[src/rtl/timing_leak_monitor_if.sv]
// Trial control and result bus between the stimulus driver (master) and timing_leak_monitor (slave).
// Parameters must match those of the monitor instance it connects to.
interface timing_leak_monitor_if #(
    parameter int COPIES    = 4,
    parameter int CNT_W     = 16,
    parameter int LEAKCNT_W = 8
);
    logic                 start;
    logic [COPIES-1:0]    copy_done;
    logic                 copy_start;
    logic                 busy;
    logic                 done;
    logic                 leak;
    logic                 timeout;
    logic [COPIES-1:0]    done_mask;
    logic [CNT_W-1:0]     min_lat;
    logic [CNT_W-1:0]     max_lat;
    logic [LEAKCNT_W-1:0] leak_count;

    modport master (
        output start, copy_done,
        input  copy_start, busy, done, leak, timeout, done_mask, min_lat, max_lat, leak_count
    );

    modport slave (
        input  start, copy_done,
        output copy_start, busy, done, leak, timeout, done_mask, min_lat, max_lat, leak_count
    );
endinterface

[src/rtl/timing_leak_monitor.sv]
// Launches COPIES sequential cores together, records each copy's completion latency and
// flags any divergence between copies (timing leak), with timeout and saturating leak tally.
module timing_leak_monitor #(
    parameter int COPIES    = 4,
    parameter int CNT_W     = 16,
    parameter int TIMEOUT   = 1024,
    parameter int LEAKCNT_W = 8
) (
    input logic                 clk,
    input logic                 rst,
    timing_leak_monitor_if.slave bus
);
    typedef enum logic [1:0] {IDLE, RUN, REPORT} state_t;

    localparam logic [COPIES-1:0] ALL_SEEN = '1;

    state_t           state, stateNext;
    logic [CNT_W-1:0] cnt;
    logic [COPIES-1:0] seen, newArr, seenNext;
    logic [CNT_W-1:0] lat     [COPIES];
    logic [CNT_W-1:0] latNext [COPIES];
    logic [CNT_W-1:0] minNext, maxNext;
    logic             allSeen, atTimeout, finish, leakNext, launch;

    // Arrivals this cycle, and the latency extremes including them
    always_comb begin
        newArr   = bus.copy_done & ~seen;
        seenNext = seen | newArr;
        minNext  = '1;
        maxNext  = '0;
        for (int i = 0; i < COPIES; i++) begin
            latNext[i] = newArr[i] ? cnt : lat[i];
            if (seenNext[i]) begin
                if (latNext[i] < minNext) minNext = latNext[i];
                if (latNext[i] > maxNext) maxNext = latNext[i];
            end
        end
        allSeen   = (seenNext == ALL_SEEN);
        atTimeout = (cnt == CNT_W'(TIMEOUT)) && !allSeen;
        finish    = allSeen || atTimeout;
        // A partial set at timeout is already a divergence: some copies finished, others did not
        leakNext  = allSeen ? (minNext != maxNext) : (|seenNext);
    end

    always_ff @(posedge clk or negedge rst) begin
        if (!rst) state <= IDLE;
        else      state <= stateNext;
    end

    always_comb begin
        stateNext = state;
        launch    = 1'b0;
        case (state)
            IDLE, REPORT: begin
                if (bus.start) begin
                    launch    = 1'b1;
                    stateNext = RUN;
                end
            end
            RUN: begin
                if (finish) stateNext = REPORT;
            end
            default: stateNext = IDLE;
        endcase
    end

    // Gated by reset so every output reads 0 while reset is held
    assign bus.copy_start = launch & rst;
    assign bus.busy       = (state == RUN);

    always_ff @(posedge clk or negedge rst) begin
        if (!rst) begin
            cnt            <= '0;
            seen           <= '0;
            for (int i = 0; i < COPIES; i++) lat[i] <= '0;
            bus.done       <= 1'b0;
            bus.leak       <= 1'b0;
            bus.timeout    <= 1'b0;
            bus.done_mask  <= '0;
            bus.min_lat    <= '0;
            bus.max_lat    <= '0;
            bus.leak_count <= '0;
        end else begin
            bus.done <= 1'b0;
            if (launch) begin
                cnt           <= CNT_W'(1);
                seen          <= '0;
                for (int i = 0; i < COPIES; i++) lat[i] <= '0;
                bus.leak      <= 1'b0;
                bus.timeout   <= 1'b0;
                bus.done_mask <= '0;
                bus.min_lat   <= '1;
                bus.max_lat   <= '0;
            end else if (state == RUN) begin
                cnt         <= cnt + CNT_W'(1);
                seen        <= seenNext;
                for (int i = 0; i < COPIES; i++) lat[i] <= latNext[i];
                bus.min_lat <= minNext;
                bus.max_lat <= maxNext;
                if (finish) begin
                    bus.done      <= 1'b1;
                    bus.timeout   <= !allSeen;
                    bus.done_mask <= seenNext;
                    bus.leak      <= leakNext;
                    if (leakNext && (bus.leak_count != '1))
                        bus.leak_count <= bus.leak_count + LEAKCNT_W'(1);
                end
            end
        end
    end
endmodule

[src/flat_wrapper.sv]
// flat-port wrapper written by rule: the top's interface ports become plain ports
module timing_leak_monitor_flat 
#(
    parameter int COPIES    = 4,
    parameter int CNT_W     = 16,
    parameter int TIMEOUT   = 1024,
    parameter int LEAKCNT_W = 8
)
  (clk, rst, bus_start, bus_copy_done, bus_copy_start, bus_busy, bus_done, bus_leak, bus_timeout, bus_done_mask, bus_min_lat, bus_max_lat, bus_leak_count);
  timing_leak_monitor_if #(.COPIES(COPIES), .CNT_W(CNT_W), .LEAKCNT_W(LEAKCNT_W)) bus_i ();
  input logic clk;
  input logic rst;
  input wire logic [$bits(bus_i.start)-1:0] bus_start;
  input wire logic [$bits(bus_i.copy_done)-1:0] bus_copy_done;
  output wire logic [$bits(bus_i.copy_start)-1:0] bus_copy_start;
  output wire logic [$bits(bus_i.busy)-1:0] bus_busy;
  output wire logic [$bits(bus_i.done)-1:0] bus_done;
  output wire logic [$bits(bus_i.leak)-1:0] bus_leak;
  output wire logic [$bits(bus_i.timeout)-1:0] bus_timeout;
  output wire logic [$bits(bus_i.done_mask)-1:0] bus_done_mask;
  output wire logic [$bits(bus_i.min_lat)-1:0] bus_min_lat;
  output wire logic [$bits(bus_i.max_lat)-1:0] bus_max_lat;
  output wire logic [$bits(bus_i.leak_count)-1:0] bus_leak_count;
  assign bus_i.start = bus_start;
  assign bus_i.copy_done = bus_copy_done;
  assign bus_copy_start = bus_i.copy_start;
  assign bus_busy = bus_i.busy;
  assign bus_done = bus_i.done;
  assign bus_leak = bus_i.leak;
  assign bus_timeout = bus_i.timeout;
  assign bus_done_mask = bus_i.done_mask;
  assign bus_min_lat = bus_i.min_lat;
  assign bus_max_lat = bus_i.max_lat;
  assign bus_leak_count = bus_i.leak_count;
  timing_leak_monitor #(.COPIES(COPIES), .CNT_W(CNT_W), .TIMEOUT(TIMEOUT), .LEAKCNT_W(LEAKCNT_W)) u_core (.clk(clk), .rst(rst), .bus(bus_i));
endmodule
[config.mk]
export PLATFORM = asap7
export DESIGN_NAME = timing_leak_monitor_flat
export DESIGN_NICKNAME = d
export VERILOG_FILES = /design/src/rtl/timing_leak_monitor_if.sv /design/src/rtl/timing_leak_monitor.sv /design/src/flat_wrapper.sv
export SDC_FILE = /design/constraint.sdc
export NUM_CORES = 1
export LEC_CHECK = 0
export BUFFER_PORTS_ARGS = -buffer_cell BUFx2_ASAP7_75t_R
export CAP_MARGIN = 5
export CORE_MARGIN = 1.5
export CORE_UTILIZATION = 50
export CORNER = BC
export DETAILED_ROUTE_END_ITERATION = 10
export PLACE_DENSITY = 0.69
export SLEW_MARGIN = 20
export SYNTH_ARGS = -nofsm -noshare
export SYNTH_HDL_FRONTEND = slang
export SYNTH_SLANG_ARGS = --single-unit
export TNS_END_PERCENT = 50
[constraint.sdc]
# times in ps, capacitances in fF
create_clock -name clk -period 1810 [get_ports clk]
set_input_delay 90.5 -clock clk [delete_from_list [all_inputs] [get_ports clk]]
set_output_delay 90.5 -clock clk [all_outputs]
set_load 0.5 [all_outputs]
* Word-level counts from Yosys, hierarchy flattened
Index checks and enable logic that the tools add are counted.
** Storage, ports and cells
- Output and inout port bits :: 49
- Input port bits :: 7
- Flip-flop bits (word level) :: 133
** Cells by class
- Multiplexer cells :: 48
- Equal/unequal tests :: 8
- Add/sub/neg operators :: 2
- $lt $le $gt $ge :: 8
- Bitwise gates (word level) :: 5
- Reduce and logical (&&, ||, !) cells :: 12
** Operator list (number)
- 2-to-1 mux 16 bit :: 26
- 2-to-1 mux 64 bit :: 2
- > comparator 16 bit :: 3
- less-than comparator 16 bit :: 3
- 2-to-1 mux 4 bit :: 5
- adder 16 x 1 -> 16 bit (second input constant) :: 1
- == test 16 x 11 -> 1 bit (second input constant) :: 1
- > comparator 16 x 1 -> 1 bit (second input constant) :: 1
- less-than comparator 16 bit (second input constant) :: 1
- != test 16 bit :: 1
- 2-to-1 mux 1 bit :: 12
- adder 8 x 1 -> 8 bit (second input constant) :: 1
- != test 8 bit (second input constant) :: 1
- AND 4 bit :: 1
- == test 4 bit (second input constant) :: 1
- 2-to-1 mux 2 bit :: 2
- inverter 4 bit :: 1
- bitwise OR 4 bit :: 1
- case mux 2 bit (2 select lines) :: 1
- AND reduction 2 bit :: 2
- AND reduction 4 bit :: 1
- nonzero test 2 bit :: 2
- OR reduction 4 bit :: 1
- == test 2 x 1 -> 1 bit (second input constant) :: 1
- 10 further kinds :: 11

* Longest topological paths before layout
Gate-level depths: netlist of run 1.
- Word-level depth :: 20
- Mapped depth :: 33
- Mapped depth without buffers :: 23

* Worst setup path before layout of run 1
OpenSTA, ideal clock, no wires.
- Path type :: in2reg
- Start point :: input port bus_copy_done[0]
- End point :: register u_core.bus.leak_count[1] (netlist name)
- Setup time :: 15.5 ps
- Data required time :: 1794.5 ps
- Slack :: 1039.9 ps
- Data arrival time :: 754.7 ps
- Stages on the path :: 31
- Cell sequence :: BUFx2 BUFx3 BUFx3 AND3x1 AO21x1 AO22x1 OR4x1 OA21x2 NAND3x1 BUFx6f BUFx4f AOI21x1 OA21x2 OR4x1 AOI211x1 OAI21x1 AND2x2 BUFx2 AOI21x1 XNOR2x2 OR4x1 AO211x2 BUFx3 AND3x1 OA211x2 OR5x1 OR4x1 OR5x1 BUFx3 AND3x2 XNOR2x1
** Between the ends
- Longest elaborated chain between the ends :: 18
- Elaborated cells on any way between the ends :: 36
** Ends and longest elaborated chain
- start: declaration :: line flat_wrapper.sv:14 : input wire logic [$bits(bus_i.copy_done)-1:0] bus_copy_done;
- AND 4 bit * :: line timing_leak_monitor.sv:27 : newArr = bus.copy_done & ~seen;
- 2-to-1 mux 16 bit :: line timing_leak_monitor.sv:32 : latNext[i] = newArr[i] ? cnt : lat[i];
- less-than comparator 16 bit / > comparator 16 x 1 -> 1 bit (equally long branches) :: line timing_leak_monitor.sv:34, timing_leak_monitor.sv:35
- 2-to-1 mux 16 bit (on tied branches) :: line timing_leak_monitor.sv:34, timing_leak_monitor.sv:35
- 2-to-1 mux 16 bit :: line timing_leak_monitor.sv:33 : if (seenNext[i]) begin
- less-than comparator 16 bit / > comparator 16 bit (equally long branches) :: line timing_leak_monitor.sv:34, timing_leak_monitor.sv:35
- 2-to-1 mux 16 bit (on tied branches) :: line timing_leak_monitor.sv:34, timing_leak_monitor.sv:35
- 2-to-1 mux 16 bit :: line timing_leak_monitor.sv:33
- [2 not listed]
- 2-to-1 mux 16 bit :: line timing_leak_monitor.sv:33
- less-than comparator 16 bit / > comparator 16 bit (equally long branches) :: line timing_leak_monitor.sv:34, timing_leak_monitor.sv:35
- 2-to-1 mux 16 bit (on tied branches) :: line timing_leak_monitor.sv:34, timing_leak_monitor.sv:35
- 2-to-1 mux 16 bit :: line timing_leak_monitor.sv:33
- != test 16 bit :: line timing_leak_monitor.sv:42 : leakNext = allSeen ? (minNext != maxNext) : (|seenNext);
- 2-to-1 mux 1 bit :: line timing_leak_monitor.sv:42
- logical AND 1 bit :: line timing_leak_monitor.sv:105 : if (leakNext && (bus.leak_count != '1))
- AND reduction 4 bit (no source line) *
Mark *: on every way between the ends. The rest lies on a longest branch, timed or not.
A chain may end at the register's enable or synchronous reset.

* Worst setup path in the final report of run 1
- Start point :: register u_core.seen[1]
- End point :: register u_core.bus.leak_count[6] (netlist name)
** Between the ends
- Longest elaborated chain between the ends :: 16
- Elaborated cells on any way between the ends :: 31
** Ends and longest elaborated chain
- start: declaration :: line timing_leak_monitor.sv:19 : logic [COPIES-1:0] seen, newArr, seenNext;
- start signal: assignment :: line timing_leak_monitor.sv:96 : seen <= seenNext;
- inverter 4 bit :: line timing_leak_monitor.sv:27
- AND 4 bit :: line timing_leak_monitor.sv:27
- 2-to-1 mux 16 bit :: line timing_leak_monitor.sv:32
- less-than comparator 16 bit / > comparator 16 bit (equally long branches) :: line timing_leak_monitor.sv:34, timing_leak_monitor.sv:35
- 2-to-1 mux 16 bit (on tied branches) :: line timing_leak_monitor.sv:34, timing_leak_monitor.sv:35
- 2-to-1 mux 16 bit :: line timing_leak_monitor.sv:33
- less-than comparator 16 bit / > comparator 16 bit (equally long branches) :: line timing_leak_monitor.sv:34, timing_leak_monitor.sv:35
- 2-to-1 mux 16 bit (on tied branches) :: line timing_leak_monitor.sv:34, timing_leak_monitor.sv:35
- 2-to-1 mux 16 bit :: line timing_leak_monitor.sv:33
- less-than comparator 16 bit / > comparator 16 bit (equally long branches) :: line timing_leak_monitor.sv:34, timing_leak_monitor.sv:35
- 2-to-1 mux 16 bit (on tied branches) :: line timing_leak_monitor.sv:34, timing_leak_monitor.sv:35
- 2-to-1 mux 16 bit :: line timing_leak_monitor.sv:33
- != test 16 bit :: line timing_leak_monitor.sv:42
- 2-to-1 mux 1 bit :: line timing_leak_monitor.sv:42
- logical AND 1 bit :: line timing_leak_monitor.sv:105
- AND reduction 4 bit (no source line) *
Marked as above.

==> impl_metrics.yaml, run 1 <==
logic_synthesis:
  syn_inst: 1550
  ys.warnings.count: 1
  synth.distinct_cells: 45
  synth_area_sq_um: 196
  synth_flop_cell: "DFFASRHQNx1"
  ys_seq_elements: 133
  synth_top_area_frac: 0.257
  syn_avg_cell_area_sq_um: 0.127
  yosysSeqAreaShare: 0.257
  synth.most_common_cell: "AO21x1"
  async_flop_share: 1.00
  synth_area_leaders: "DFFASRHQNx1 26%, AO21x1 7.8%, OAI22x1 5.6%"
  yosysTopAreaCell: "DFFASRHQNx1"
  synth_commonest_cells: "174 x AO21x1, 133 x DFFASRHQNx1, 117 x AND3x1"
critical_path:
  path_max_fanout: 45
  cpPeakStageDelay_ps: 114
  crit_chain: "NAND2x1 > AO21x1 > XNOR2x2 > OR2x2 > NOR3x1 > OR5x1 > NAND2x1 > OA21x2 > XNOR2x2 > AO211x2 > AND4x1 > BUFx3 > NOR2x1 > AO21x1 > XNOR2x2 > OA31x2 > AOI211x1 > NOR2x1 > OA21x2 > XNOR2x2 > OR4x1 > OR5x1 > AND2x4 > AOI21x1"
  crit_required_ps: 1859
  start_kind: "flip-flop"
  endpoint_kind: "flip-flop"
  critPathBufInv: 1
  worst_path_most_repeated_cell: "XNOR2x2"
  critical-path-slowest-cell: "OR5x1"
  arrival_ps: 1262
  critical-path-top-delay-family: "simple AND/OR/NAND/NOR gates"
  crit_type: "reg2reg"
sta:
  period_share: 0.670
  fin_setup_tns_ps: 0
  timing.final.setup_violations: 0
  rsz0062_at_grt: "no"
  slew_headroom: 0.273
  hold_viol: 0
  tightestPinTransition_ps: 233
  finalMaxSlewViolations: 0
  clock.fmax_mhz: 824
  layout_min_cycle_time_ps: 1213
  worst_clock_skew_ps: 4.91
clock_network:
  cts_setup_buffers: 0
  ctsHoldBuffers: 0
  htree_levels: 4
  cts_tree: "done"
  clk_pin_slew_ps: 14
  cts_root_buf: "BUFx4"
  cts.sinks: 133
  clock_latency_ps: 66
  cts_made_buffers: 17
  cts_resized: 0
  max-clock-path-buffers: 2
route:
  vias_per_cell: 9.06
  wl_per_cell_um: 2.95
  m4_length_um: 569
  drt_pass1_iterations: 7
  drc: 0
  wl_m3_um: 2570
  final_antenna_net_count: 0
  vias: 16084
  drt-m2-wl_um: 1990
  drtIter0Drc: 370
  wirelength_um: 5240
hold_path:
  hold_path.class: "in2async"
global_route:
  overflow: 0
  first_global_vias: 13474
  grt_max_degree: 61
  grt_usage: 0.117
  grt_pass1_wl_um: 7830
floorplanning:
  io_pins: 56
  coreArea_sq_um: 384
  start_util: 0.511
  fp.dieH_um: 22.8
  die_x_um: 22.8
  placement_rows: 72
  die-area_sq_um: 520
layout:
  n_fill_cell: 2094
  drive_gt1_frac: 0.233
  area_delta_synth_final_pct: 4.07
  regArea_sq_um: 50.4
  design_area_sq_um: 204
  nets: 1626
  antennaDiodeCount: 0
  multiInputGateArea_sq_um: 130
placement:
  placed_area_sq_um: 199
  port-buffer-count: 55
  routabilityCongestion: 0.632
  dp_hpwl_um: 3990
run_status:
  status: "completed"
run:
  maxCapViolCount: 0
[layout make-up]
cell class	instances	area share
multi-input cells	1174	0.634
flip-flops and latches	133	0.247
tie cells	133	0.0285
repair buffers	64	0.0243
inverters	96	0.0206
well taps	144	0.0206
clock buffers	19	0.0180
clock inverters	13	0.00685
[worst paths after layout]
check                                           end  slack (ps)  cells after the start           start
max                        u_core.bus.leak_count[6]         597                     24  u_core.seen[1]
min                        u_core.bus.leak_count[3]          31                      1             rst
max reg2reg                u_core.bus.leak_count[6]         597                     24  u_core.seen[1]
min reg2reg                          u_core.lat[17]          39                      1  u_core.lat[17]
max in group asynchronous            u_core.lat[34]        1657                      2             rst
min in group clk                     u_core.lat[17]          39                      1  u_core.lat[17]
[routing by layer]
metal,part of all wire,vias up,GRT usage
M7,0,-,0
M6,0,0,0
M5,0.021,2,0.0231
M4,0.11,83,0.0250
M3,0.49,1216,0.233
M2,0.38,9079,0.286
M1,-,5704,-
[state kept, by name (all words and copies together), names as in the netlist]
| register | cells |
|---|---|
| u_core.bus.timeout | 1 |
| u_core.bus.done | 1 |
| u_core.bus.max_lat | 16 |
| u_core.bus.min_lat | 16 |
| u_core.state | 2 |
| u_core.seen | 4 |
| u_core.bus.done_mask | 4 |
| u_core.lat | 64 |
| u_core.cnt | 16 |
| u_core.bus.leak | 1 |
| u_core.bus.leak_count | 8 |
[per-stage QoR]
stage	hold WS [ps]	util	std cells	setup WS (ps)
floorplan	37.2	-	1682	1040
global placement	38.2	0.518	1743	627
detailed placement	38.5	0.518	1744	615
CTS	30.9	0.532	1776	629
global route	27.7	0.532	1776	572
finish	31.2	0.532	1776	597
[cell families after synthesis]
group,share of synthesized area
AO/OA/AOI/OAI,0.361
other,0.000223
AND/OR/NAND/NOR,0.241
buffers and inverters,0.0830
adder cells (fa/ha/maj),0.0174
flip-flops,0.257
XOR/XNOR,0.0402
[placed cells by master (no fill, tap or decap), types with 13 or more instances in the layout]
cell type / netlist / routed
AND2x2: 59 / 59
AND3x1: 117 / 117
AND4x1: 38 / 38
AO21x1: 174 / 173
AO221x1: 16 / 16
AO22x1: 21 / 21
AO31x2: 18 / 18
AO32x1: 23 / 23
AOI21x1: 72 / 72
AOI22x1: 21 / 21
BUFx10: 0 / 16
BUFx2: 109 / 55
DFFASRHQNx1: 133 / 133
INVx1: 96 / 96
MAJx2: 26 / 26
NAND2x1: 66 / 65
NOR2x1: 53 / 53
OA211x2: 23 / 23
OA21x2: 68 / 68
OAI21x1: 49 / 49
OAI22x1: 75 / 75
OR2x2: 27 / 27
OR3x1: 71 / 71
OR4x1: 51 / 51
TIEHIx1: 1 / 133
XNOR2x1: 13 / 13
XNOR2x2: 32 / 32
Power of run 1 is not shown: default switching activity piles up to over one toggle a cycle in this logic, so the estimate is an artifact.
==> run 2, diff against run 1 <==
Clock period 1810 ps to 1230 ps, I/O delays scaled along.
==> impl_metrics.yaml, run 2 (synthesized netlist as in run 1, its figures left out) <==
clock_network:
  ctsHoldBuffers: 0
  clock_latency_ps: 67
  htree_levels: 4
  cts_setup_buffers: 0
  cts_tree: "done"
  cts_root_buf: "BUFx4"
  max-clock-path-buffers: 2
  clk_pin_slew_ps: 13
  cts_resized: 0
  cts.sinks: 133
  cts_made_buffers: 17
critical_path:
  cpPeakStageDelay_ps: 87
  startpoint: "u_core.seen[1]"
  worst_path_most_repeated_cell: "BUFx3"
  start_kind: "flip-flop"
  ff2ff_path_depth: 28
  crit_required_ps: 1280
  crit_type: "reg2reg"
  path_max_fanout: 45
  r2r-start: "u_core.seen[1]"
  arrival_ps: 1138
  endpoint_kind: "flip-flop"
  critical-path-slowest-cell: "AOI211x1"
global_route:
  grt_usage: 0.117
  grt_pass1_wl_um: 7830
  first_global_vias: 13590
  overflow: 0
  grt_max_degree: 84
route:
  wl_per_cell_um: 2.94
  drc: 0
  wl_m3_um: 2540
  wirelength_um: 5230
  vias: 16211
  drtIter0Drc: 375
  drt-m2-wl_um: 1930
  vias_per_cell: 9.11
  drt_pass1_iterations: 4
  final_antenna_net_count: 0
  m4_length_um: 630
sta:
  timing.final.setup_violations: 0
  fin_setup_tns_ps: 0
  setup_slack_ps: 142
  period_share: 0.884
  worst_clock_skew_ps: 4.82
  hold_viol: 0
  tightestPinTransition_ps: 219
  layout_min_cycle_time_ps: 1088
  slew_headroom: 0.315
  timing.hold.ws_ps: 8.05
  finalMaxSlewViolations: 0
  clock.fmax_mhz: 919
  rsz0062_at_grt: "no"
layout:
  top_register: "u_core.lat"
  utilization: 0.534
  n_fill_cell: 2016
  final_cell_mix: "173 x AO21x1, 133 x DFFASRHQNx1, 133 x TIEHIx1, 117 x AND3x1, 96 x INVx1"
  area_delta_synth_final_pct: 4.46
  antennaDiodeCount: 0
  nets: 1630
  layout_commonest_cell: "AO21x1"
  largest_reg_flops: 64
  drive_gt1_frac: 0.235
floorplanning:
  io_pins: 56
  start_util: 0.511
  die-area_sq_um: 520
  coreArea_sq_um: 384
  fp.dieH_um: 22.8
  die_x_um: 22.8
  placement_rows: 72
run_status:
  status: "completed"
placement:
  routabilityCongestion: 0.635
  place_ws_ps: 145
  port-buffer-count: 55
  dp_hpwl_um: 3980
hold_path:
  hold_path.class: "in2async"
run:
  maxCapViolCount: 0
-- run 2: cell types whose count changed in the layout (fill, tap and decap cells not counted) --
cell | before | now
BUFx16f | 0 | 1
BUFx2 | 55 | 56
BUFx3 | 9 | 11
BUFx6f | 0 | 2
INVx3 | 3 | 0
INVx4 | 4 | 3
INVx5 | 5 | 7
-- run 2: layout make-up --
| type | count | area (sq um) | area share |
|---|---|---|---|
| inverter | 96 | 4.20 | 0.0205 |
| tap | 144 | 4.20 | 0.0205 |
| multi-input combinational | 1174 | 130 | 0.632 |
| clock inverter | 11 | 1.30 | 0.00633 |
| sequential | 133 | 50.4 | 0.246 |
| clock buffer | 21 | 3.98 | 0.0194 |
| timing repair buffer | 68 | 5.51 | 0.0269 |
| tie | 133 | 5.82 | 0.0284 |
-- run 2: path summary, 6_finish.rpt --
path,to,slack (ps)
setup / recovery,u_core.bus.leak_count[1],142
hold / removal,u_core.bus.min_lat[11],8
setup reg to reg,u_core.bus.leak_count[1],142
hold reg to reg,u_core.bus.min_lat[5],39
max in group asynchronous,u_core.lat[36],1093
min in group clk,u_core.state[1],13
-- run 2: metrics by stage --
stage	instances	cell area, sq um
floorplan	1682	202
global placement	1746	199
detailed placement	1747	199
CTS	1779	205
global route	1780	205
finish	1780	205
-- run 2: routing by layer --
| layer | up-vias | part of all wire | global-route usage |
|---|---|---|---|
| M1 | 5715 | - | - |
| M7 | - | 0 | 0 |
| M4 | 140 | 0.12 | 0.0348 |
| M3 | 1348 | 0.49 | 0.232 |
| M5 | 2 | 0.023 | 0.0215 |
| M2 | 9006 | 0.37 | 0.282 |
| M6 | 0 | 0 | 0 |
-- run 2: critical path: cells and delay by family, from the launching register on --
family          cells  cell delay [ps]
flops               1               39
buf+inv             5              164
compound gates      7              260
simple gates       12              484
xor+xnor            4               74
Power of run 2 is left out for the same reason.
==> run 3, diff against run 2 <==
Settings changed: GPL_ROUTABILITY_DRIVEN from default to 0, GPL_TIMING_DRIVEN from default to 0.
==> impl_metrics.yaml, run 3 (synthesized netlist as in run 1, its figures left out) <==
critical_path:
  critical-path-slowest-cell: "DFFASRHQNx1"
  critical-path-top-delay-family: "simple AND/OR/NAND/NOR gates"
  worst_path_most_repeated_cell: "BUFx6f"
  crit_type: "reg2reg"
  critPathBufInv: 8
  arrival_ps: 867
  endpoint_kind: "flip-flop"
  start_kind: "flip-flop"
  crit_cells: 31
  ff2ff_path_depth: 31
  cpPeakStageDelay_ps: 47
  crit_required_ps: 1281
  path_max_fanout: 10
clock_network:
  cts_resized: 0
  clock_latency_ps: 69
  cts.sinks: 133
  cts_root_buf: "BUFx4"
  max-clock-path-buffers: 2
  cts_made_buffers: 17
  clk_pin_slew_ps: 13
  htree_levels: 4
  cts_tree: "done"
floorplanning:
  die-area_sq_um: 520
  start_util: 0.511
  coreArea_sq_um: 384
  io_pins: 56
  placement_rows: 72
  fp.dieH_um: 22.8
  die_x_um: 22.8
layout:
  n_fill_cell: 2092
  drive_gt1_frac: 0.291
  top_register: "u_core.lat"
  area_delta_synth_final_pct: 10.1
  layout_commonest_cell: "AO21x1"
  final_cell_mix: "174 x AO21x1, 160 x BUFx2, 133 x DFFASRHQNx1, 133 x TIEHIx1, 117 x AND3x1"
  largest_reg_flops: 64
  regArea_sq_um: 50.4
  antennaDiodeCount: 0
  multiInputGateArea_sq_um: 129
  final_cells: 1911
  nets: 1762
route:
  wl_per_cell_um: 3.13
  vias: 17162
  wirelength_um: 5980
  drt_pass1_iterations: 4
  final_antenna_net_count: 0
  vias_per_cell: 8.98
  drtIter0Drc: 406
  drc: 0
sta:
  tightestPinTransition_ps: 98.9
  hold_viol: 0
  rsz0062_at_grt: "no"
  worst_clock_skew_ps: 7.83
  finalMaxSlewViolations: 0
  setup_slack_ps: 414
  timing.final.setup_violations: 0
  clock.fmax_mhz: 1230
  slew_headroom: 0.691
  layout_min_cycle_time_ps: 816
  period_share: 0.663
  fin_setup_tns_ps: 0
placement:
  place_ws_ps: 413
  numPlacedInstances: 1879
  port-buffer-count: 51
  dp_hpwl_um: 4780
global_route:
  grt_usage: 0.134
  grt_max_degree: 49
  first_global_vias: 14543
  overflow: 0
  grt_pass1_wl_um: 8690
hold_path:
  hold_path.class: "in2reg"
  min_path_cells: 3
run_status:
  status: "completed"
run:
  maxCapViolCount: 0
[run 3: cell count changes in the layout (fill, tap and decap cells not counted), moves of 2 or more]
cell	before	now
BUFx2	56	160
BUFx3	11	22
BUFx6f	2	11
BUFx4f	0	3
BUFx8	0	2
INVx5	7	5
[run 3: worst register-to-register path, delay by kind of cell (launching register included)]
kind                      cells  stage delay, ps
and+or+nand+nor              11             283
AOI/OAI and AO/OA            10             226
buffers and inverters         8             191
xor gates and xnor gates      2              50
DFF                           1              47
[run 3: area by class of cell]
| cell class | instances | share of cell area |
|---|---|---|
| well taps | 144 | 0.0194 |
| flip-flops and latches | 133 | 0.233 |
| clock buffers | 20 | 0.0183 |
| clock inverters | 11 | 0.00702 |
| tie cells | 133 | 0.0269 |
| inverters | 96 | 0.0194 |
| multi-input cells | 1174 | 0.599 |
| plain buffers | 146 | 0.0559 |
| repair buffers | 54 | 0.0206 |
[run 3: final timing paths]
path                                        start                       end  slack (ps)
min in group asynchronous                     rst  u_core.bus.leak_count[3]          15
max in group asynchronous                     rst            u_core.lat[34]        1090
hold / removal                          bus_start           u_core.state[1]          11
setup / recovery                   u_core.seen[1]  u_core.bus.leak_count[0]         414
setup reg to reg                   u_core.seen[1]  u_core.bus.leak_count[0]         414
hold reg to reg            u_core.bus.min_lat[15]    u_core.bus.min_lat[15]          38
[run 3: per-layer routing]
| metal | part of all wire | wire [um] | GRT usage |
|---|---|---|---|
| M2 | 0.33 | 1950 | 0.295 |
| M3 | 0.51 | 3020 | 0.281 |
| M4 | 0.13 | 759 | 0.0335 |
| M5 | 0.039 | 234 | 0.0390 |
| M6 | 0.00050 | 3 | 0 |
| M7 | 0.0022 | 13 | 0.00214 |
[run 3: timing repair]
| action | 4_1_cts | 5_1_grt |
|---|---|---|
| endpoints found under the hold margin | 0 | 1 |
| setup endpoints to repair | 0 | 0 |
| setup buffers | 0 | 0 |
| hold buffers | 0 | 1 |
[run 3: stage by stage]
stage | util | hold WS (ps) | instance area, sq um
after CTS | 0.562 | 2.47 | 216
after floorplan | - | 37.2 | 202
after global placement | 0.546 | 38.3 | 210
after detailed placement | 0.548 | 38.6 | 211
final | 0.563 | 11.2 | 216
after global routing | 0.563 | 7.73 | 216
Power of run 3 is left out for the same reason.
